===== config.mk =====
export PLATFORM = ihp-sg13g2
export DESIGN_NAME = firefly_array
export DESIGN_NICKNAME = d
export VERILOG_FILES = /design/src/rtl/firefly_array.sv
export SDC_FILE = /design/constraint.sdc
export NUM_CORES = 1
export LEC_CHECK = 0
export BUFFER_PORTS_ARGS = -buffer_cell sg13g2_buf_2
export CAP_MARGIN = 20
export CORE_AREA = 17 17 162 165
export CTS_BUF_LIST = sg13g2_buf_8
export CTS_CLUSTER_SIZE = 8
export DETAILED_ROUTE_END_ITERATION = 16
export DIE_AREA = 0 0 179 182
export PLACE_DENSITY_LB_ADDON = 0.25
export SLEW_MARGIN = 20
export SYNTH_ARGS = -nofsm -noshare
export SYNTH_HDL_FRONTEND = slang
export SYNTH_SLANG_ARGS = --single-unit

===== constraint.sdc =====
create_clock -name clk -period 1.5 [get_ports clk]
set_input_delay 0.15 -clock clk [delete_from_list [all_inputs] [get_ports clk]]
set_output_delay 0.15 -clock clk [all_outputs]
set_load 0.01 [all_outputs]

===== src/rtl/firefly_array.sv =====
// firefly_array: N_CH independent queen-edge triggered pulse channels (IDLE -> WAIT -> PULSE).
// Optional build macro FIREFLY_SYNC_EN adds a 2-flop synchronizer on each f0 bit.

module firefly_ch #(
    parameter int PULSE_LEN = 15000,
    parameter int DELAY     = 0,
    parameter int CW        = 14
) (
    input  logic clk,
    input  logic rst_n,
    input  logic en,
    input  logic mode,
    input  logic f0,
    output logic f1,
    output logic busy,
    output logic done
);
    typedef enum logic [1:0] {IDLE, WAIT, PULSE} state_t;

    localparam bit            ZERO_DLY = (DELAY == 0);
    localparam logic [CW-1:0] PL_M1    = CW'(PULSE_LEN - 1);
    localparam logic [CW-1:0] DL_M1    = CW'((DELAY == 0) ? 0 : DELAY - 1);

    state_t        state;
    logic [CW-1:0] cnt;
    logic          smp;
    logic          prev;
    logic          rise;

`ifdef FIREFLY_SYNC_EN
    logic [1:0] sync;

    always_ff @(posedge clk or negedge rst_n) begin
        if (!rst_n) sync <= '0;
        else        sync <= {sync[0], f0};
    end

    assign smp = sync[1];
`else
    assign smp = f0;
`endif

    assign rise = smp & ~prev;

    // Counter holds remaining cycles minus one; zero means this is the last cycle of the state.
    always_ff @(posedge clk or negedge rst_n) begin
        if (!rst_n) begin
            state <= IDLE;
            cnt   <= '0;
            prev  <= 1'b0;
            f1    <= 1'b0;
            busy  <= 1'b0;
            done  <= 1'b0;
        end else begin
            prev <= smp;
            done <= 1'b0;
            if (!en) begin
                state <= IDLE;
                cnt   <= '0;
                f1    <= 1'b0;
                busy  <= 1'b0;
            end else begin
                case (state)
                    IDLE: begin
                        if (rise) begin
                            state <= ZERO_DLY ? PULSE : WAIT;
                            cnt   <= ZERO_DLY ? PL_M1 : DL_M1;
                            f1    <= ZERO_DLY;
                            busy  <= 1'b1;
                        end
                    end
                    WAIT: begin
                        if (rise && mode) begin
                            state <= ZERO_DLY ? PULSE : WAIT;
                            cnt   <= ZERO_DLY ? PL_M1 : DL_M1;
                            f1    <= ZERO_DLY;
                        end else if (cnt == '0) begin
                            state <= PULSE;
                            cnt   <= PL_M1;
                            f1    <= 1'b1;
                        end else begin
                            cnt <= cnt - 1'b1;
                        end
                    end
                    PULSE: begin
                        // A retrigger wins over completion, so an aborted pulse never strobes done.
                        if (rise && mode) begin
                            state <= ZERO_DLY ? PULSE : WAIT;
                            cnt   <= ZERO_DLY ? PL_M1 : DL_M1;
                            f1    <= ZERO_DLY;
                        end else if (cnt == '0) begin
                            state <= IDLE;
                            f1    <= 1'b0;
                            busy  <= 1'b0;
                            done  <= 1'b1;
                        end else begin
                            cnt <= cnt - 1'b1;
                        end
                    end
                    default: begin
                        state <= IDLE;
                        cnt   <= '0;
                        f1    <= 1'b0;
                        busy  <= 1'b0;
                    end
                endcase
            end
        end
    end
endmodule

module firefly_array #(
    parameter int N_CH      = 4,
    parameter int PULSE_LEN = 15000,
    parameter int DELAY     = 0
) (
    input  logic            clk,
    input  logic            rst_n,
    input  logic            en,
    input  logic            mode,
    input  logic [N_CH-1:0] f0,
    output logic [N_CH-1:0] f1,
    output logic [N_CH-1:0] busy,
    output logic [N_CH-1:0] done
);
    localparam int MAXV = (PULSE_LEN > DELAY) ? PULSE_LEN : DELAY;
    localparam int CW   = $clog2(MAXV + 1);

    firefly_ch #(
        .PULSE_LEN (PULSE_LEN),
        .DELAY     (DELAY),
        .CW        (CW)
    ) u_ch [N_CH-1:0] (
        .clk   (clk),
        .rst_n (rst_n),
        .en    (en),
        .mode  (mode),
        .f0    (f0),
        .f1    (f1),
        .busy  (busy),
        .done  (done)
    );
endmodule


### Word level (Yosys, flattened, before mapping)

Index checks and enable logic that the tools add are counted.

| cells by class | value |
|---|---|
| $add $sub $neg | 4 |
| equality and inequality tests | 36 |
| muxes and demuxes | 112 |
| bitwise gates (word level) | 8 |
| reductions and logical operators | 24 |

Operators with widths:

| cell | number |
|---|---|
| 14-bit 2-to-1 mux | 24 |
| 14-bit one-hot mux with 3 select lines | 4 |
| 14-bit zero test | 4 |
| 14-bit by 1-bit subtractor with 14-bit output, second input constant | 4 |
| 1-bit 2-to-1 mux | 48 |
| 2-bit 2-to-1 mux | 24 |
| 4-bit by 2-bit != test with 1-bit output, second input constant | 8 |
| 3-bit by 2-bit != test with 1-bit output, second input constant | 8 |
| 1-bit one-hot mux with 3 select lines | 8 |
| 2-bit one-hot mux with 3 select lines | 4 |
| 4-bit by 3-bit != test with 1-bit output, second input constant | 4 |
| 4-bit AND reduction | 4 |
| 3-bit != test, second input constant | 4 |
| 3-bit AND reduction | 4 |
| 2-bit by 1-bit == test with 1-bit output, second input constant | 4 |
| 2-bit == test, second input constant | 4 |
| 2-bit zero test | 4 |
| 2-bit != test, second input constant | 4 |
| 2-bit AND reduction | 4 |
| 1-bit bitwise AND | 4 |
| 1-bit logical AND | 4 |
| 1-bit inverter | 4 |

| storage, ports and cells | value |
|---|---|
| flip-flop bits (word level) | 80 |
| input port bits | 8 |
| output and inout port bits | 12 |
| logic and storage cells | 208 |

### Longest topological paths before layout

Gate-level depths: netlist of the first run.

| depth | value |
|---|---|
| depth in word-level cells | 6 |
| mapped depth | 7 |
| mapped depth without buffers | 5 |

### Hierarchy

From an unflattened synthesis of the first run, not the netlist that was laid out.

| unflattened totals | value |
|---|---|
| cells, all modules | 469 |
| area total of the unflattened synthesis | 7,386.1 um2 |

By module, submodules not included:

| module | times used | cells each | area an instance (um2) |
|---|---|---|---|
| firefly_ch (u_ch[0] ...) | 2 | 119 | 1,876.0 |
| firefly_ch (u_ch[3]) | 1 | 115 | 1,817.9 |
| firefly_ch (u_ch[2]) | 1 | 116 | 1,816.1 |

### Worst setup path after synthesis of the first run

OpenSTA, ideal clock, no wires.

| timing path | value |
|---|---|
| path type | reg2reg |
| start point | reg u_ch[0].cnt[0] |
| end point | reg u_ch[0].cnt[10] |
| setup time | 0.118 ns |
| arrival | 1.006 ns |
| required time | 1.382 ns |
| path slack | 0.376 ns |
| stages on the path, launching flop included | 7 |
| clock period less this slack | 1.124 ns |
| path through | dfrbpq_1 buf_4 nor4_2 nand3_1 nor3_1 and2_1 mux2_1 |

| between the ends | value |
|---|---|
| longest elaborated chain between the ends | 5 |

Ends and longest elaborated chain:

| element | line | source |
|---|---|---|
| start: declaration | 25 | `logic [CW-1:0] cnt;` |
| start signal: assignment | 67 | `cnt <= ZERO_DLY ? PL_M1 : DL_M1;` |
| start signal: assignment | 75 | `cnt <= ZERO_DLY ? PL_M1 : DL_M1;` |
| start signal: assignment | 82 | `cnt <= cnt - 1'b1;` |
| 14-bit by 1-bit subtractor with 14-bit output or 14-bit zero test (tied branches) | n/a |  |
| 14-bit 2-to-1 mux (on tied branches) | 91, 77 |  |
| 14-bit 2-to-1 mux (on tied branches) | 87, 73 |  |
| 14-bit one-hot mux with 3 select lines | 63 | `case (state)` |
| 14-bit 2-to-1 mux | 57 | `if (!en) begin` |

Several ways; a longest one is shown, not always the timed one. The select of a mux whose other input is x is not followed.
A chain may end at the register's enable or synchronous reset.

### Worst setup path in the final report of the first run

| timing path | value |
|---|---|
| start point | reg u_ch[2].cnt[0] |
| end point | reg u_ch[2].cnt[10] |

| between the ends | value |
|---|---|
| longest elaborated chain between the ends | 5 |

Ends and longest elaborated chain:

| element | line |
|---|---|
| start: declaration | 25 |
| start signal: assignment | 67 |
| start signal: assignment | 75 |
| start signal: assignment | 82 |
| 14-bit by 1-bit subtractor with 14-bit output or 14-bit zero test (tied branches) | n/a |
| 14-bit 2-to-1 mux (on tied branches) | 91, 77 |
| 14-bit 2-to-1 mux (on tied branches) | 87, 73 |
| 14-bit one-hot mux with 3 select lines | 63 |
| 14-bit 2-to-1 mux | 57 |

Several ways; a longest one is shown, not always the timed one. The select of a mux whose other input is x is not followed.

==> results of run 1 <==
-- cells in the mapped netlist (9+ instances only) --
cell type	number
nor3_1	26
dfrbpq_1	72
a21oi_1	43
nor4_1	9
inv_1	21
nor2_1	46
nand2_1	40
nand3_1	23
nor2b_1	10
nand3b_1	9
and2_1	15
o21ai_1	75
buf_1	40
-- report_power, final --
group | internal, mW | switching (mW)
logic | 0.207 | 0.350
registers | 2.80 | 0.106
clock network | 0.839 | 0.542
-- cells by family after synthesis --
family | count (synthesis) | synth area share, %
compound gates | 131 | 17.0
buf+inv | 64 | 6.12
flops | 72 | 48.8
mux | 4 | 1.00
simple gates | 214 | 27.1
-- worst paths after layout --
path	end	cells after the start	startpoint	slack, ps
max	u_ch[2].cnt[10]$_DFFE_PN0P_	5	u_ch[2].cnt[0]$_DFFE_PN0P_	200
min	u_ch[2].prev$_DFF_PN0_	1	f0[2]	30
max reg2reg	u_ch[2].cnt[10]$_DFFE_PN0P_	5	u_ch[2].cnt[0]$_DFFE_PN0P_	200
min reg2reg	u_ch[0].cnt[6]$_DFFE_PN0P_	2	u_ch[0].cnt[6]$_DFFE_PN0P_	290
max in group asynchronous	u_ch[0].cnt[8]$_DFFE_PN0P_	3	rst_n	870
min in group asynchronous	u_ch[2].cnt[9]$_DFFE_PN0P_	1	rst_n	160
-- registers in the layout (all words and copies together) (netlist names) --
register	count
u_ch.f1	2
u_ch.done	4
u_ch.prev	4
u_ch.busy	4
u_ch.state	2
u_ch.cnt	56
-- metrics by stage --
step | std cells | total power, mW | utilization [%] | hold WS (ps)
3_5_place_dp | 494 | 3.48 | 35.3 | 254
6_report | 521 | 4.85 | 37.6 | 25.6
3_3_place_gp | 494 | 3.47 | 35.3 | 255
2_1_floorplan | 485 | 3.32 | - | 182
4_1_cts | 519 | 4.88 | 37.4 | 0.246
5_1_grt | 521 | 5.06 | 37.6 | 6.01
-- routing by layer --
| layer | GRT usage, % | part of all wire, % | vias to the layer above |
|---|---|---|---|
| Metal1 | - | - | 1808 |
| Metal3 | 9.06 | 45 | 39 |
| Metal5 | 0 | 0 | - |
| Metal2 | 13.9 | 53 | 1659 |
| Metal4 | 0 | 1.4 | 0 |
-- area by class of cell --
cell class | instances | area share (%)
clock buffers | 17 | 5.14
inverters | 21 | 1.47
flip-flops and latches | 72 | 45.2
multi-input cells | 349 | 41.8
repair buffers | 54 | 5.77
clock inverters | 8 | 0.559
==> metrics, run 1 <==
Hold Path Class=in -> reg; max cap viols=0; Area contributors post-synth=dfrbpq_1, o21ai_1, a21oi_1, nor2_1, buf_1; first-pass iteration count of the detailed router=4; worst-skew pair later-pin latency=230 ps; setup tns final=0 ps; grt ovf=0; Lkg Pwr=between 800 and 900 nW; most frequent cells in the layout=o21ai_1, dfrbpq_1, nor2_1; post-DR wirelength/cell=roughly 24 um; Hold Vio Cnt, Final=0; first-pass GRT wire length=21.2 mm; Via density=6.73; CTS Buffer Depth=2; Max FO, Critical Path=6; count of buffer and inverter cells on the critical path=0; critical path's slowest cell=nor4_1; clock sink count=72; area of the core=around 21000 um^2; flops & latches, synth=72; sequential share of the synthesized area=48.8%; Max Freq=767 MHz; CP peak stage delay=320 ps; Metal3 wire len=5.68 mm; Final #Nets=523; Taps Inserted=0; hold buffers post-CTS=0; Tcrit/Tclk final=between 80% and 90%; crit-path leading delay family=simple AND/OR/NAND/NOR gates; Max Slew Vio Count=0; RSZ-0062 raised after global routing=no; Area after DPL=7320 um^2; largest net degree at the start of global routing=17; Synthesized Nets=493; GRT Overall Usage=approximately 5.6%; CTS buffer count=17; Metal2 wire length=6.71 mm; Post-Syn Instances=485; DP Worst Slack=226 ps; VDD IR max=5.87 mV; Netlist cell types=29; status=complete, but fails checks; Final HPWL DP=9.44 mm; die extent in y=182 um; WP data arrival=1420 ps; Inserted Diodes=0; die span in x=approximately 180 um; CTS resizes=0; max-fanout violation count=1; Critical Path Sink Type=register; clk_skew=3.71 ps; post-layout min period=1300 ps; final worst slack=197 ps; slew margin rel.=85.7%; drc violations=0; WL final=~13 mm; ratio of cells with drive above 1 in the final layout=8.45%; Synth area leader=dfrbpq_1; vias=3506; H-tree depth=4; Metal4 routed WL=between 150 and 200 um; Setup CP Type=reg -> reg; Critical Path RT=1610 ps; Post-CTS Setup Bufs=0; Final ANT Viol Nets=0; placer's final routability congestion estimate=roughly 0.45; die area=32600 um^2; cell row count=38; Area Overhead vs Synth=7.83%; Worst Setup Start Kind=register; Post-Syn Area=7230 um^2; worst slew pin tran=358 ps; CTS tree=done; filler instances=1342; initial core utilization=34.8%; number of antenna violations at the first check in global routing=0; clock slew at reported path FFs=approximately 30 ps; I/O Buffers=19; Final setup viols=0; dominant synthesized flop cell=dfrbpq_1; Yosys top cell area share=48.8%; root buf cell=buf_8; syn_area_per_cell=14.9 um^2; Iter 0 DRT Violations=135; PD cells=a little over 600 nW/um^2; I/O pin total=20; Register Area=3530 um^2; crit-path cells=nor4_1 -> nand3_1 -> nor3_1 -> nor2b_1 -> mux2_1; final instance area=7800 um^2; Yosys Warn Count=1; vias in the first global route=3494; most common cell after layout, fill and taps aside=o21ai_1; failing checks=fanout limit; multi-input logic area=between 3000 and 4000 um^2
Note: power is estimated with default switching activity, not from simulation.
==> inputs of run 2 (changes only) <==
Settings changed: PLACE_DENSITY from default to 0.53, PLACE_DENSITY_LB_ADDON 0.25 to default.
==> run 2 against run 1 <==
  * The flow still finishes with violations (fanout limit)
  * Via count down 1.3%
  * Design area unchanged
  * Critical path depth is the same
  * Worst setup slack better by 26 ps
  * Global-route usage up 0.066 points
  * Register-to-register slack better by 30 ps
  * Count of clock-buffer cells in the layout did not move
  * Sequential cell count unchanged
  * Critical path type unchanged
  * Critical endpoint is now u_ch[0].cnt[13]$_DFFE_PN0P_
==> metrics, run 2 (same netlist as run 1, synthesis figures left out) <==
die area=32600 um^2 (unchanged); VDD IR max=5.12 mV (was 5.87 mV); worst-skew pair later-pin latency=230 ps (about the same); internal power=3.85 mW (about the same); Critical Path Sink Type=register (unchanged); max-fanout violation count=1 (unchanged); vias=3461 (was 3506); Critical Path RT=1600 ps (was 1610 ps); Core Util, Final=37.6% (unchanged); RSZ-0062 raised after global routing=no (unchanged); Inserted Diodes=0 (unchanged); Tcrit/Tclk final=85.2% (was 86.9%); post-DR wirelength/cell=24.6 um (was 24.1 um); first-pass GRT wire length=21.6 mm (was 21.2 mm); WL final=12.8 mm (was 12.6 mm); Clock Power Share=28.3% (was 28.5%); cell row count=38 (unchanged); number of antenna violations at the first check in global routing=0 (unchanged); Max Freq=783 MHz (was 767 MHz); most frequent cells in the layout=o21ai_1, dfrbpq_1, nor2_1 (unchanged); Hold Path Class=in -> reg (unchanged); worst hold margin=27.2 ps (was 25.6 ps); DP Worst Slack=233 ps (was 226 ps); ratio of cells with drive above 1 in the final layout=8.45% (unchanged); GRT Overall Usage=5.69% (was 5.63%); Hold Vio Cnt, Final=0 (unchanged); Area Overhead vs Synth=7.83% (unchanged); Final ANT Viol Nets=0 (unchanged); worst slew pin tran=327 ps (was 358 ps); Max FO, Critical Path=6 (unchanged); CTS Buffer Depth=2 (unchanged); placer's final routability congestion estimate=0.451 (was 0.447); Final #Nets=523 (unchanged); clock slew at reported path FFs=30 ps (about the same); Reg with most FFs=u_ch.cnt (unchanged); Area after DPL=7320 um^2 (unchanged); most common cell after layout, fill and taps aside=o21ai_1 (unchanged); max reg flops=56 (unchanged); Net Switching=0.986 mW (was 0.998 mW); grt ovf=0 (unchanged); Lkg Pwr=842 nW (was 839 nW); root buf cell=buf_8 (unchanged); Via density=6.64 (was 6.73); Taps Inserted=0 (unchanged); Iter 0 DRT Violations=202 (was 135); Max Slew Vio Count=0 (unchanged); Worst Setup Start Kind=register (unchanged); slew margin rel.=86.9% (was 85.7%); Final HPWL DP=9.47 mm (was 9.44 mm); combinational share of power=11.5% (about the same); clock sink count=72 (unchanged); clk_skew=4.83 ps (was 3.71 ps); filler instances=1332 (was 1342); max cap viols=0 (unchanged); drc violations=0 (unchanged); I/O Buffers=19 (unchanged); area of the core=20800 um^2 (unchanged); die span in x=179 um (unchanged); vias in the first global route=3569 (was 3494); Final setup viols=0 (unchanged); initial core utilization=34.8% (unchanged); H-tree depth=4 (unchanged); post-layout min period=1280 ps (was 1300 ps); PD cells=620 nW/um^2 (was 622 nW/um^2); Register Area=3530 um^2 (unchanged); die extent in y=182 um (unchanged); status=complete, but fails checks (unchanged); CTS resizes=0 (unchanged); Setup CP Type=reg -> reg (unchanged); Sw Ratio=20.4% (was 20.6%); I/O pin total=20 (unchanged); first-pass iteration count of the detailed router=4 (unchanged); Post-CTS Setup Bufs=0 (unchanged); final instance area=7800 um^2 (unchanged); setup tns final=0 ps (unchanged); failing checks=fanout limit (unchanged); largest net degree at the start of global routing=17 (unchanged); Flop pwr share=60.2% (was 60.0%); CTS buffer count=17 (unchanged); multi-input logic area=3260 um^2 (unchanged); final worst slack=223 ps (was 197 ps); WP data arrival=1380 ps (was 1420 ps); CTS tree=done (unchanged)
[run 2: per-stage QoR]
stage	std cells	total power [mW]
2_1_floorplan	485	3.32
3_3_place_gp	494	3.47
3_5_place_dp	494	3.48
4_1_cts	519	4.87
5_1_grt	521	5.06
6_report	521	4.83
[run 2: final timing paths]
| kind | start | end | slack (ps) | cells past startpoint |
|---|---|---|---|---|
| max in group asynchronous | rst_n | u_ch[1].done$_DFF_PN0_ | 890 | 3 |
| hold reg to reg | u_ch[1].busy$_DFFE_PN0P_ | u_ch[1].busy$_DFFE_PN0P_ | 290 | 2 |
| setup reg to reg | u_ch[0].cnt[0]$_DFFE_PN0P_ | u_ch[0].cnt[13]$_DFFE_PN0P_ | 220 | 5 |
| hold / removal | f0[2] | u_ch[2].prev$_DFF_PN0_ | 30 | 1 |
| setup / recovery | u_ch[0].cnt[0]$_DFFE_PN0P_ | u_ch[0].cnt[13]$_DFFE_PN0P_ | 220 | 5 |
| min in group asynchronous | rst_n | u_ch[3].done$_DFF_PN0_ | 150 | 1 |
[run 2: layout make-up]
cell class	count	area share, %
Sequential cell	72	45.2
Multi-Input combinational cell	349	41.8
Timing Repair Buffer	54	5.77
Clock buffer	17	5.14
Inverter	21	1.47
Clock inverter	8	0.559
[run 2: timing repair]
item / CTS / global route
endpoints found under the setup margin: 0 / 0
endpoints found under the hold margin: 0 / 2
hold buffers: 0 / 2
[run 2: critical path, stage by stage (launching register included)]
cell and delay [ps]:
dfrbpq_1 220, nor4_2 270, nand3_1 260, or3_1 220, o21ai_1 100, a21oi_1 80
[run 2: per-layer routing]
layer | GRT usage, % | wire, um
Metal4 | 0 | 315
Metal5 | 0 | 0
Metal3 | 9.13 | 5830
Metal2 | 14.1 | 6650
[run 2: power groups by stage]
stage | clock network (mW) | logic [mW] | registers (mW)
floorplan | 0 | 0.432 | 2.89
global placement | 0 | 0.545 | 2.93
detailed placement | 0 | 0.548 | 2.93
CTS | 1.41 | 0.552 | 2.91
global route | 1.50 | 0.637 | 2.92
finish | 1.37 | 0.556 | 2.91
